## config.mk

```make
export PLATFORM = ihp-sg13g2
export DESIGN_NAME = sad_min_find
export DESIGN_NICKNAME = d
export VERILOG_FILES = /design/src/rtl/sad_min_find.sv
export SDC_FILE = /design/constraint.sdc
export NUM_CORES = 1
export LEC_CHECK = 0
export ABC_AREA = 1
export BUFFER_PORTS_ARGS = -buffer_cell sg13g2_buf_2
export CORE_ASPECT_RATIO = 0.5
export CORE_MARGIN = 20
export CORE_UTILIZATION = 60
export CTS_CLUSTER_DIAMETER = 50
export DETAILED_ROUTE_END_ITERATION = 10
export PLACE_DENSITY_LB_ADDON = 0.3
export SKIP_LAST_GASP = 1
export SYNTH_ARGS = -nofsm -noshare
export SYNTH_HDL_FRONTEND = slang
export SYNTH_SLANG_ARGS = --single-unit
```

## constraint.sdc

```tcl
create_clock -name Clk -period 4.1 [get_ports Clk]
set_input_delay 0 -clock Clk [delete_from_list [all_inputs] [get_ports Clk]]
set_output_delay 0 -clock Clk [all_outputs]
set_load 0.05 [all_outputs]
```

## src/rtl/sad_min_find.sv

```systemverilog
// Scans N_BLOCKS SAD words from the C memory and reports the smallest one,
// its address, and whether it falls within a threshold latched at Go.
module sad_min_find #(
    parameter int AC_WIDTH = 7,
    parameter int D_WIDTH  = 32,
    parameter int N_BLOCKS = 128
) (
    input  logic                Clk,
    input  logic                Rst,
    input  logic                Go,
    input  logic [D_WIDTH-1:0]  Threshold,
    output logic [AC_WIDTH-1:0] C_Addr,
    output logic                C_RW,
    output logic                C_En,
    input  logic [D_WIDTH-1:0]  C_Data,
    output logic                Busy,
    output logic                Done,
    output logic [D_WIDTH-1:0]  Min_SAD,
    output logic [AC_WIDTH-1:0] Min_Idx,
    output logic                Match
);

    typedef enum logic [2:0] {
        S_IDLE = 3'd0,
        S_INIT = 3'd1,
        S_REQ  = 3'd2,
        S_WAIT = 3'd3,
        S_CMP  = 3'd4,
        S_FIN  = 3'd5
    } state_t;

    localparam logic [AC_WIDTH-1:0] LAST_IDX = AC_WIDTH'(N_BLOCKS - 1);

    state_t              state_q, state_d;
    logic [AC_WIDTH-1:0] cnt_q, cnt_d;
    logic                first_q, first_d;
    logic [D_WIDTH-1:0]  run_min_q, run_min_d;
    logic [AC_WIDTH-1:0] run_idx_q, run_idx_d;
    logic [D_WIDTH-1:0]  thr_q, thr_d;
    logic [AC_WIDTH-1:0] c_addr_q, c_addr_d;
    logic                c_en_q, c_en_d;
    logic                busy_q, busy_d;
    logic                done_q, done_d;
    logic [D_WIDTH-1:0]  min_sad_q, min_sad_d;
    logic [AC_WIDTH-1:0] min_idx_q, min_idx_d;
    logic                match_q, match_d;

    always_comb begin
        state_d   = state_q;
        cnt_d     = cnt_q;
        first_d   = first_q;
        run_min_d = run_min_q;
        run_idx_d = run_idx_q;
        thr_d     = thr_q;
        c_addr_d  = '0;
        c_en_d    = 1'b0;
        done_d    = 1'b0;
        min_sad_d = min_sad_q;
        min_idx_d = min_idx_q;
        match_d   = match_q;

        case (state_q)
            S_IDLE: begin
                if (Go) begin
                    thr_d   = Threshold;
                    state_d = S_INIT;
                end
            end
            S_INIT: begin
                cnt_d   = '0;
                first_d = 1'b1;
                state_d = S_REQ;
            end
            S_REQ: begin
                c_addr_d = cnt_q;
                c_en_d   = 1'b1;
                state_d  = S_WAIT;
            end
            S_WAIT: begin
                state_d = S_CMP;
            end
            S_CMP: begin
                // First entry is always taken so an all-ones word can win.
                if (first_q || (C_Data < run_min_q)) begin
                    run_min_d = C_Data;
                    run_idx_d = cnt_q;
                end
                first_d = 1'b0;
                if (cnt_q == LAST_IDX) begin
                    state_d = S_FIN;
                end else begin
                    cnt_d   = cnt_q + 1'b1;
                    state_d = S_REQ;
                end
            end
            S_FIN: begin
                min_sad_d = run_min_q;
                min_idx_d = run_idx_q;
                match_d   = (run_min_q <= thr_q);
                done_d    = 1'b1;
                state_d   = S_IDLE;
            end
            default: begin
                state_d = S_IDLE;
            end
        endcase

        busy_d = (state_d != S_IDLE);
    end

    always_ff @(posedge Clk or posedge Rst) begin
        if (Rst) begin
            state_q   <= S_IDLE;
            cnt_q     <= '0;
            first_q   <= 1'b0;
            run_min_q <= '0;
            run_idx_q <= '0;
            thr_q     <= '0;
            c_addr_q  <= '0;
            c_en_q    <= 1'b0;
            busy_q    <= 1'b0;
            done_q    <= 1'b0;
            min_sad_q <= '0;
            min_idx_q <= '0;
            match_q   <= 1'b0;
        end else begin
            state_q   <= state_d;
            cnt_q     <= cnt_d;
            first_q   <= first_d;
            run_min_q <= run_min_d;
            run_idx_q <= run_idx_d;
            thr_q     <= thr_d;
            c_addr_q  <= c_addr_d;
            c_en_q    <= c_en_d;
            busy_q    <= busy_d;
            done_q    <= done_d;
            min_sad_q <= min_sad_d;
            min_idx_q <= min_idx_d;
            match_q   <= match_d;
        end
    end

    assign C_Addr  = c_addr_q;
    assign C_RW    = 1'b0;
    assign C_En    = c_en_q;
    assign Busy    = busy_q;
    assign Done    = done_q;
    assign Min_SAD = min_sad_q;
    assign Min_Idx = min_idx_q;
    assign Match   = match_q;

endmodule

```

==> results.py, run 1 <==
metrics = {
    "global_route": {
        "grt_usage_pct": 10.7,
        "grt_max_degree": 17,
        "antenna_found_initial": 0,
        "grt-ovfl-total": 0,
        "grt_first_pass_wirelength_mm": 42.0,
        "first_global_vias": 6255,
    },
    "floorplanning": {
        "io_pins": 118,
        "tapCellCount": 0,
        "die_height_um": 139,
        "dieArea_um2": 33000,
        "die_width_um": 238,
        "row_count": 25,
        "core_um2": 18600,
        "start_util_pct": 62.9,
    },
    "setup_path": {
        "crit_arrival_ns": 2.51,
        "critPathLaunchType": "flop",
        "required_ns": 4.35,
        "path_max_fanout": 8,
        "path_class": "reg2reg",
        "crit_path_end_kind": "flop",
    },
    "sta": {
        "setup-tns-final_ns": 0,
        "drv_fanout": 1,
        "timing.hold.ws_ns": 0.178,
        "slew_headroom_pct": 74.8,
        "grt_setup_unrepaired": "no",
        "tightest_slew_ns": 0.633,
        "clock_skew_ns": 0.0101,
        "maxSlewViolCount": 0,
        "setup_violations": 0,
        "finalCriticalPeriod_ns": 2.27,
        "fin_crit_sh_pct": 55.4,
        "fmax_mhz": 441,
        "hold_violations": 0,
    },
    "synth": {
        "synth_area_leaders": "dfrbpq_1, nand2_1, nor2_1",
        "ys.flop_type": "dfrbpq_1",
        "syn_area_per_cell_um2": 15.6,
        "synthesis.area_um2": 11700,
        "synth_common_cells": "dfrbpq_1, nand2_1, nor2_1",
        "ys_ff_latch": 132,
        "synth_warnings": 1,
        "synthCells": 753,
        "synth_cell_types": 33,
        "synth_top_cell_by_area": "dfrbpq_1",
        "synth_nets": 820,
        "yosys.cell_count.top_type": "dfrbpq_1",
        "yosysTopAreaCellShare_pct": 55.2,
        "seq_area_frac_synth_pct": 55.2,
    },
    "cts": {
        "h-tree-depth": 5,
        "cts_tree": "built",
        "ctsHoldBuffers": 66,
        "clock_latency_ns": 0.37,
        "cts_resized": 0,
        "cts_inserted_buffers": 49,
        "clkSlewWorstSetupHoldPaths_ns": 0.03,
        "clkSinkCount": 132,
        "cts_setup_buffers": 0,
        "cts_root_buf": "buf_8",
        "clk_path_buf_depth": 3,
    },
    "pwr": {
        "p_leak_nw": 348,
        "powerDensity_nw_per_um2": 277,
        "irDropWorstVdd_v": 0.00608,
    },
    "placed_design": {
        "dpl.hpwl_mm": 18.2,
        "placed_area_um2": 12900,
        "globalplace.congestion": 0.524,
        "portBuffers": 116,
    },
    "layout": {
        "drive_gt1_share_pct": 19.3,
        "area_delta_synth_final_pct": 32.1,
        "final_area_um2": 15500,
        "insertedDiodeCount": 0,
        "final_nets": 1081,
    },
    "detailed_routing": {
        "wire_per_inst_um": 26.6,
        "dr.pass1.iters": 4,
        "viasPerCell": 6.24,
        "drt_iter0_markers": 483,
        "wl_metal4_mm": 1.71,
        "routed_wl_mm": 27.1,
        "ant_nets": 0,
        "num_vias": 6336,
        "metal3WireLength_mm": 10.9,
        "wl_metal2_mm": 14.4,
        "route.detailed.drc": 0,
    },
    "run_status": {
        "violations": "max-fanout violations",
        "status": "finished with violations",
    },
    "min_path": {
        "hold_path_class": "in2reg",
    },
    "run": {
        "max_cap_viol_count": 0,
    },
}
kinds of logic after synthesis:
| kind of cell | share of synthesized area, % |
|---|---|
| flops | 55.2 |
| mux | 2.32 |
| other cells | 0.0619 |
| simple gates | 24.2 |
| xor+xnor | 0.371 |
| buf+inv | 7.49 |
| compound gates | 10.4 |
sequential cells by signal (all words and copies together), names as in the netlist, 3 cells and up:
| register | count |
|---|---|
| run_idx_q | 7 |
| thr_q | 32 |
| C_Addr | 7 |
| Min_SAD | 32 |
| run_min_q | 32 |
| Min_Idx | 7 |
| cnt_q | 7 |
| state_q | 3 |
per-stage QoR:
| stage | power, mW | util [%] | setup WS (ns) | instances |
|---|---|---|---|---|
| after global placement | 2.56 | 69.1 | 2.06 | 897 |
| after floorplan | 2.45 | - | 1.64 | 753 |
| after global routing | 4.43 | 83.1 | 1.61 | 1016 |
| final | 4.30 | 83.1 | 1.83 | 1016 |
| after detailed placement | 2.59 | 69.1 | 2.01 | 897 |
| after CTS | 4.26 | 83.1 | 1.91 | 1016 |
where the power goes:
part | switching (mW) | internal, mW | total (mW)
registers | 0.116 | 1.94 | 2.05
logic | 0.376 | 0.230 | 0.607
clock network | 0.481 | 1.16 | 1.64
total | 0.973 | 3.32 | 4.30
cells in the final DEF (no fill, tap or decap), types with 8 or more instances in the layout:
master         netlist  layout
a21oi_1             71      71
a22oi_1             30      30
buf_1               20      56
buf_16               1      16
buf_2                2     116
buf_8                2      33
dfrbpq_1           132     132
dlygate4sd3_1        0      66
inv_1               93      97
mux2_1              15      15
nand2_1            118     118
nand2_2             15      15
nand3_1             44      44
nand3b_1             8       8
nor2_1             118     118
o21ai_1             23      23
path summary, 6_finish.rpt:
path	from	to	slack, ns	depth (start not counted)
worst max-delay path	run_min_q[2]$_DFFE_PP0P_	run_min_q[23]$_DFFE_PP0P_	1.83	24
worst min-delay path	Threshold[3]	thr_q[3]$_DFFE_PP0P_	0.18	4
worst max register to register	run_min_q[2]$_DFFE_PP0P_	run_min_q[23]$_DFFE_PP0P_	1.83	24
worst min register to register	state_q[0]$_DFF_PP0_	C_En$_DFF_PP0_	0.29	1
max in group asynchronous	Rst	state_q[2]$_DFF_PP0_	2.66	7
min in group asynchronous	Rst	Min_SAD[2]$_DFFE_PP0P_	0.36	3
routing by layer:
| layer | up-vias | track usage (%) | part of all wire [%] |
|---|---|---|---|
| Metal1 | 3087 | - | - |
| Metal2 | 2942 | 28.2 | 53 |
| Metal3 | 302 | 15.7 | 40 |
| Metal4 | 5 | 0.683 | 6.3 |
| Metal5 | - | 0 | 0.13 |
worst max-delay path, cell delays in order, from the launching register on:
cell	delay (ns)
dfrbpq_1	0.21
xor2_1	0.13
nor2b_1	0.10
nand2_1	0.08
nand2_1	0.05
nand2_1	0.05
nand2_1	0.05
nand2_1	0.05
nand2_1	0.05
nand2_1	0.05
nand2_1	0.06
nand2_1	0.06
nand2_1	0.05
nand2_1	0.06
nand2_2	0.05
nand2_2	0.05
nand2_1	0.05
nand2_1	0.05
nand2_1	0.05
nand2_2	0.11
nand2_2	0.14
buf_1	0.20
buf_1	0.22
nand2_1	0.12
nand2_1	0.04
final cells by class:
type	count	area, um2
Clock inverter	4	21.8
Inverter	102	579
Tie cell	1	7.26
Multi-Input combinational cell	490	4370
Fill cell	613	3160
Timing Repair Buffer	238	2540
Sequential cell	132	6470
Clock buffer	49	1500
No activity file was read; power rests on OpenSTA's default activity.
==> run 2, diff against run 1 <==
--- a/config.mk
+++ b/config.mk
@@ -9,7 +9,7 @@
 export BUFFER_PORTS_ARGS = -buffer_cell sg13g2_buf_2
 export CORE_ASPECT_RATIO = 0.5
 export CORE_MARGIN = 20
-export CORE_UTILIZATION = 60
+export CORE_UTILIZATION = 56
 export CTS_CLUSTER_DIAMETER = 50
 export DETAILED_ROUTE_END_ITERATION = 10
 export PLACE_DENSITY_LB_ADDON = 0.3
==> constraint.sdc (replaced) <==
create_clock -name Clk -period 2.2 [get_ports Clk]
set_input_delay 0 -clock Clk [delete_from_list [all_inputs] [get_ports Clk]]
set_output_delay 0 -clock Clk [all_outputs]
set_load 0.05 [all_outputs]
==> run 2 against run 1 <==
Against the previous run:
- the flow still finishes with violations (max-fanout violations)
- flip-flop and latch count unchanged
- sequential share of layout area decreased by 0.36 points
- design area increased by 0.90%
- critical path depth increased by 1
- combinational power increased by 88%
- via count decreased by 2.6%
- non-clock buffer count increased by 14
- core utilization decreased by 5.1 points
- clock power increased by 85%
- sequential power increased by 86%
- hold slack got worse by 0.14 ns
- fmax increased by 16%
- critical path type unchanged
==> results.py, run 2 (synthesized netlist as in run 1, its figures left out) <==
metrics = {
    "layout": {
        "insertedDiodeCount": 0,
        "ff_latch_area_um2": 6470,
        "final_nets": 1095,
        "drive_gt1_share_pct": 20.1,
        "final_cell_mix": "dfrbpq_1, buf_2, nor2_1, nand2_1, inv_1",
        "area_delta_synth_final_pct": 33.3,
        "layout_commonest_cell": "dfrbpq_1",
        "multi_input_area_um2": 4370,
        "fill_cells": 789,
    },
    "setup_path": {
        "path_max_fanout": 8,
        "crit_path_frequent_cell": "nand2_1",
        "r2r_setup_slack_ns": 0.24,
        "critPathLaunchType": "flop",
        "crit_arrival_ns": 2.21,
        "slowest_stage": "dfrbpq_2",
        "path_class": "reg2reg",
        "slowest_delay_ns": 0.21,
        "crit_path_end_kind": "flop",
        "rr_worst_depth": 25,
        "required_ns": 2.44,
        "r2r-end": "run_min_q[19]$_DFFE_PP0P_",
        "r2r-start": "run_min_q[4]$_DFFE_PP0P_",
    },
    "detailed_routing": {
        "routed_wl_mm": 26.2,
        "wire_per_inst_um": 25.5,
        "metal3WireLength_mm": 11.0,
        "drt_iter0_markers": 436,
        "wl_metal2_mm": 14.1,
        "wl_metal4_mm": 1.16,
        "dr.pass1.iters": 4,
        "highest_layer": "Metal4",
        "ant_nets": 0,
        "viasPerCell": 5.99,
        "route.detailed.drc": 0,
        "num_vias": 6170,
    },
    "cts": {
        "clkSlewWorstSetupHoldPaths_ns": 0.02,
        "h-tree-depth": 5,
        "cts_inserted_buffers": 49,
        "cts_tree": "built",
        "clk_path_buf_depth": 3,
        "cts_root_buf": "buf_8",
        "clkSinkCount": 132,
        "clock_latency_ns": 0.36,
    },
    "global_route": {
        "antenna_found_initial": 0,
        "grt-ovfl-total": 0,
        "grt_usage_pct": 9.96,
        "grt_max_degree": 17,
        "first_global_vias": 6234,
        "grt_first_pass_wirelength_mm": 40.6,
    },
    "pwr": {
        "share_comb_of_total_power_pct": 14.2,
        "pwr-share-clk_pct": 38.0,
        "irDropWorstVdd_v": 0.0174,
        "p_total_mw": 8.00,
        "p_switching_mw": 1.79,
        "powerDensity_nw_per_um2": 512,
        "p_int_mw": 6.21,
        "swShare_pct": 22.4,
        "pwr-share-seq_pct": 47.8,
        "p_leak_nw": 415,
    },
    "run_status": {
        "violations": "max-fanout violations",
        "status": "finished with violations",
    },
    "sta": {
        "hold_violations": 0,
        "tightest_slew_ns": 0.253,
        "grt_setup_unrepaired": "no",
        "setup-tns-final_ns": 0,
        "fin_crit_sh_pct": 89.2,
        "setup_violations": 0,
        "fmax_mhz": 510,
        "slew_headroom_pct": 89.9,
        "drv_fanout": 1,
        "maxSlewViolCount": 0,
        "finalCriticalPeriod_ns": 1.96,
        "clock_skew_ns": 0.00698,
    },
    "floorplanning": {
        "core_um2": 20000,
        "io_pins": 118,
        "die_width_um": 245,
        "start_util_pct": 58.5,
        "row_count": 26,
        "die_height_um": 142,
        "tapCellCount": 0,
        "dieArea_um2": 34800,
    },
    "run": {
        "max_cap_viol_count": 0,
    },
    "placed_design": {
        "portBuffers": 116,
        "dpl.hpwl_mm": 18.8,
        "globalplace.congestion": 0.499,
    },
    "min_path": {
        "hold_path_class": "in2async",
    },
}
run 2: cell count changes in the layout (fill, tap and decap cells not counted):
cell,previous run,this run
inv_1,97,96
dlygate4sd3_1,66,68
dfrbpq_2,0,1
dfrbpq_1,132,131
buf_2,116,125
inv_2,7,8
buf_1,56,59
run 2: final cells by class:
class,instances,area share (%)
repair buffers,252,17.1
multi-input cells,490,28.0
tie cells,1,0.0464
clock inverters,4,0.139
clock buffers,49,9.63
flip-flops and latches,132,41.4
inverters,102,3.72
run 2: worst max-delay path: cells and delay by family (launching register included):
family | cells | cell delay [ns]
flip-flops | 1 | 0.21
buffers and inverters | 3 | 0.29
AND/OR/NAND/NOR | 21 | 1.28
AO/OA/AOI/OAI | 1 | 0.06
run 2: how the worst max path moves through the flow:
| stage | from | cells past startpoint | to |
|---|---|---|---|
| after detailed placement | run_min_q[4]$_DFFE_PP0P_ | 25 | run_min_q[22]$_DFFE_PP0P_ |
| after global routing | run_min_q[2]$_DFFE_PP0P_ | 24 | run_min_q[8]$_DFFE_PP0P_ |
| final | run_min_q[4]$_DFFE_PP0P_ | 25 | run_min_q[19]$_DFFE_PP0P_ |
| after global placement | run_min_q[4]$_DFFE_PP0P_ | 25 | run_min_q[23]$_DFFE_PP0P_ |
| after CTS | run_min_q[4]$_DFFE_PP0P_ | 25 | run_min_q[19]$_DFFE_PP0P_ |
| after floorplan | run_min_q[11]$_DFFE_PP0P_ | 22 | run_min_q[28]$_DFFE_PP0P_ |
run 2: power by group through the flow:
stage	registers (mW)	logic (mW)	clock network (mW)
6_report	3.82	1.14	3.04
5_1_grt	3.84	1.27	3.16
4_1_cts	3.82	1.10	3.05
3_5_place_dp	3.83	1.01	0
3_3_place_gp	3.82	0.962	0
2_1_floorplan	3.78	0.765	0
run 2: through the flow:
step | instance area [um2] | hold WS [ns] | setup WS (ns) | std cells | util [%]
after CTS | 15600 | 0.0246 | 0.0980 | 1025 | 77.7
final | 15600 | 0.0372 | 0.238 | 1030 | 77.9
after detailed placement | 12900 | 0.178 | 0.142 | 904 | 64.5
after global placement | 12900 | 0.175 | 0.277 | 904 | 64.5
after global routing | 15600 | 0.0356 | 0.0119 | 1030 | 77.9
after floorplan | 11700 | 0.106 | 0.726 | 753 | -
run 2: what timing repair did:
| item | 4_1_cts | 5_1_grt |
|---|---|---|
| gates resized for setup | 0 | 7 |
| setup buffers | 0 | 5 |
| hold endpoints to repair | 65 | 0 |
| hold buffers | 68 | 0 |
| setup endpoints to repair | 0 | 32 |
run 2: metal layers:
| metal | vias to the layer above | global-route usage, % |
|---|---|---|
| Metal3 | 223 | 15.0 |
| Metal1 | 3115 | - |
| Metal5 | - | 0 |
| Metal4 | 0 | 0.0905 |
| Metal2 | 2832 | 26.1 |
==> run 3, diff against run 2 <==
--- a/config.mk
+++ b/config.mk
@@ -7,12 +7,12 @@
 export LEC_CHECK = 0
 export ABC_AREA = 1
 export BUFFER_PORTS_ARGS = -buffer_cell sg13g2_buf_2
-export CORE_ASPECT_RATIO = 0.5
+export CORE_ASPECT_RATIO = 0.8
 export CORE_MARGIN = 20
 export CORE_UTILIZATION = 56
 export CTS_CLUSTER_DIAMETER = 50
 export DETAILED_ROUTE_END_ITERATION = 10
-export PLACE_DENSITY_LB_ADDON = 0.3
+export PLACE_DENSITY_LB_ADDON = 0.05
 export SKIP_LAST_GASP = 1
 export SYNTH_ARGS = -nofsm -noshare
 export SYNTH_HDL_FRONTEND = slang
==> run 3 against run 2 <==
Against the previous run:
- the run still ends with max-fanout violations unresolved
- design area shrank 0.42%
- critical endpoint is now run_idx_q[2]$_DFFE_PP0P_
- clock-buffer cell count is the same
- critical path depth shrank 4
- largest cell class unchanged
==> results.py, run 3 (synthesized netlist as in run 1, its figures left out) <==
metrics = {
    "run_status": {
        "status": "finished with violations",
        "violations": "max-fanout violations",
    },
    "sta": {
        "maxSlewViolCount": 0,
        "tightest_slew_ns": 0.529,
        "setup-tns-final_ns": 0,
        "hold_violations": 0,
        "slew_headroom_pct": 78.9,
        "grt_setup_unrepaired": "no",
        "clock_skew_ns": 0.00516,
        "drv_fanout": 1,
        "timing.hold.ws_ns": 0.0419,
        "setup_violations": 0,
        "fin_crit_sh_pct": 86.7,
        "fmax_mhz": 525,
        "finalCriticalPeriod_ns": 1.91,
    },
    "pwr": {
        "p_leak_nw": 425,
        "irDropWorstVdd_v": 0.0243,
        "powerDensity_nw_per_um2": 510,
    },
    "cts": {
        "cts_tree": "built",
        "h-tree-depth": 5,
        "cts_resized": 0,
        "clkSlewWorstSetupHoldPaths_ns": 0.02,
        "clkSinkCount": 132,
        "cts_inserted_buffers": 49,
        "clk_path_buf_depth": 3,
        "cts_root_buf": "buf_8",
        "clock_latency_ns": 0.36,
    },
    "detailed_routing": {
        "route.detailed.drc": 0,
        "viasPerCell": 5.85,
        "drt_iter0_markers": 249,
        "wire_per_inst_um": 24.6,
        "ant_nets": 0,
        "routed_wl_mm": 25.2,
        "dr.pass1.iters": 4,
        "wl_metal4_um": 609,
        "wl_metal2_mm": 13.5,
        "num_vias": 5995,
        "metal3WireLength_mm": 11.1,
    },
    "layout": {
        "final_nets": 1089,
        "instances_no_fill": 1024,
        "drive_gt1_share_pct": 19.5,
        "area_delta_synth_final_pct": 32.7,
        "final_cell_mix": "dfrbpq_1, buf_2, nor2_1, nand2_1, inv_1",
        "insertedDiodeCount": 0,
        "layout_commonest_cell": "dfrbpq_1",
        "final_area_um2": 15600,
    },
    "global_route": {
        "first_global_vias": 6220,
        "antenna_found_initial": 0,
        "grt_usage_pct": 9.98,
        "grt_first_pass_wirelength_mm": 40.3,
        "grt_max_degree": 17,
        "grt-ovfl-total": 0,
    },
    "setup_path": {
        "required_ns": 2.44,
        "path_max_fanout": 8,
        "crit_path_end_kind": "flop",
        "critical_path_buf_inv_count": 2,
        "slowest_delay_ns": 0.24,
        "rr_worst_depth": 21,
        "path_class": "reg2reg",
        "crit_chain": "inv_4, nand2_2, o21ai_1, nor3_2, nand2_1, nor4_2, nand2_1, nand2_1, nand2_1, nand2_1, nand2_1, nand2_2, nand2_2, nand2_1, nand2_1, nand2_1, nand2_2, nand2_2, buf_1, nand2_1, nand2_1",
        "crit_path_frequent_cell": "nand2_1",
        "critical-path-top-delay-family": "simple AND/OR/NAND/NOR gates",
        "critPathLaunchType": "flop",
        "slowest_stage": "dfrbpq_1",
        "r2r-start": "run_min_q[11]$_DFFE_PP0P_",
        "crit_cells": 21,
        "startpoint": "run_min_q[11]$_DFFE_PP0P_",
        "crit_arrival_ns": 2.15,
    },
    "floorplanning": {
        "die_height_um": 169,
        "dieArea_um2": 34200,
        "tapCellCount": 0,
        "die_width_um": 202,
        "io_pins": 118,
        "core_um2": 20100,
        "start_util_pct": 58.3,
        "row_count": 33,
    },
    "placed_design": {
        "placed_area_um2": 12900,
        "dp_cells": 904,
        "globalplace.congestion": 0.544,
        "portBuffers": 116,
        "dpl.hpwl_mm": 18.8,
    },
    "min_path": {
        "hold_depth": 3,
        "hold_path_class": "in2reg",
        "min_from": "Go",
    },
    "run": {
        "max_cap_viol_count": 0,
    },
}
[run 3: cell types whose count changed in the layout (fill, tap and decap cells not counted), sizes merged]
cell         before  now
buf             233  228
dlygate4sd3      68   67
[run 3: layout make-up]
class	count	area, um2
flip-flops and latches	132	6470
fillers	796	4560
multi-input cells	490	4370
repair buffers	246	2610
clock buffers	49	1500
inverters	102	581
clock inverters	4	21.8
tie cells	1	7.26
[run 3: power breakdown]
group | internal [mW] | switching, mW
Sequential | 3.61 | 0.204
Clock | 2.16 | 0.884
Combinational | 0.433 | 0.654
Total | 6.20 | 1.74
[run 3: through the flow]
stage	power, mW	util [%]	setup slack, ns
floorplan	4.54	-	0.726
global placement	4.78	64.3	0.391
detailed placement	4.82	64.3	0.331
CTS	7.93	77.3	0.305
global route	8.24	77.3	0.101
finish	7.94	77.3	0.293
[run 3: worst paths after layout]
| check | slack [ns] | to |
|---|---|---|
| hold reg to reg | 0.29 | C_En$_DFF_PP0_ |
| max in group asynchronous | 1.26 | Min_SAD[20]$_DFFE_PP0P_ |
| hold / removal | 0.04 | state_q[0]$_DFF_PP0_ |
| setup / recovery | 0.29 | run_idx_q[2]$_DFFE_PP0P_ |
| min in group asynchronous | 0.26 | Min_Idx[4]$_DFFE_PP0P_ |
| setup reg to reg | 0.29 | run_idx_q[2]$_DFFE_PP0P_ |
[run 3: repair_timing]
item,in CTS,in global routing
endpoints found under the setup margin,0,0
setup buffers,0,0
hold endpoints to repair,65,0
hold buffers,67,0
[run 3: per-layer routing]
layer / part of all wire [%] / GRT usage (%) / up-vias
Metal2: 53 / 25.2 / 2771
Metal3: 44 / 15.9 / 129
Metal4: 2.4 / 0.0526 / 0
Metal5: 0 / 0 / -
Metal1: - / - / 3095
[run 3: worst min-delay path, delay by kind of cell]
kind                   cells  cell delay, ns
buffers and inverters      1            0.06
and+or+nand+nor            2            0.30
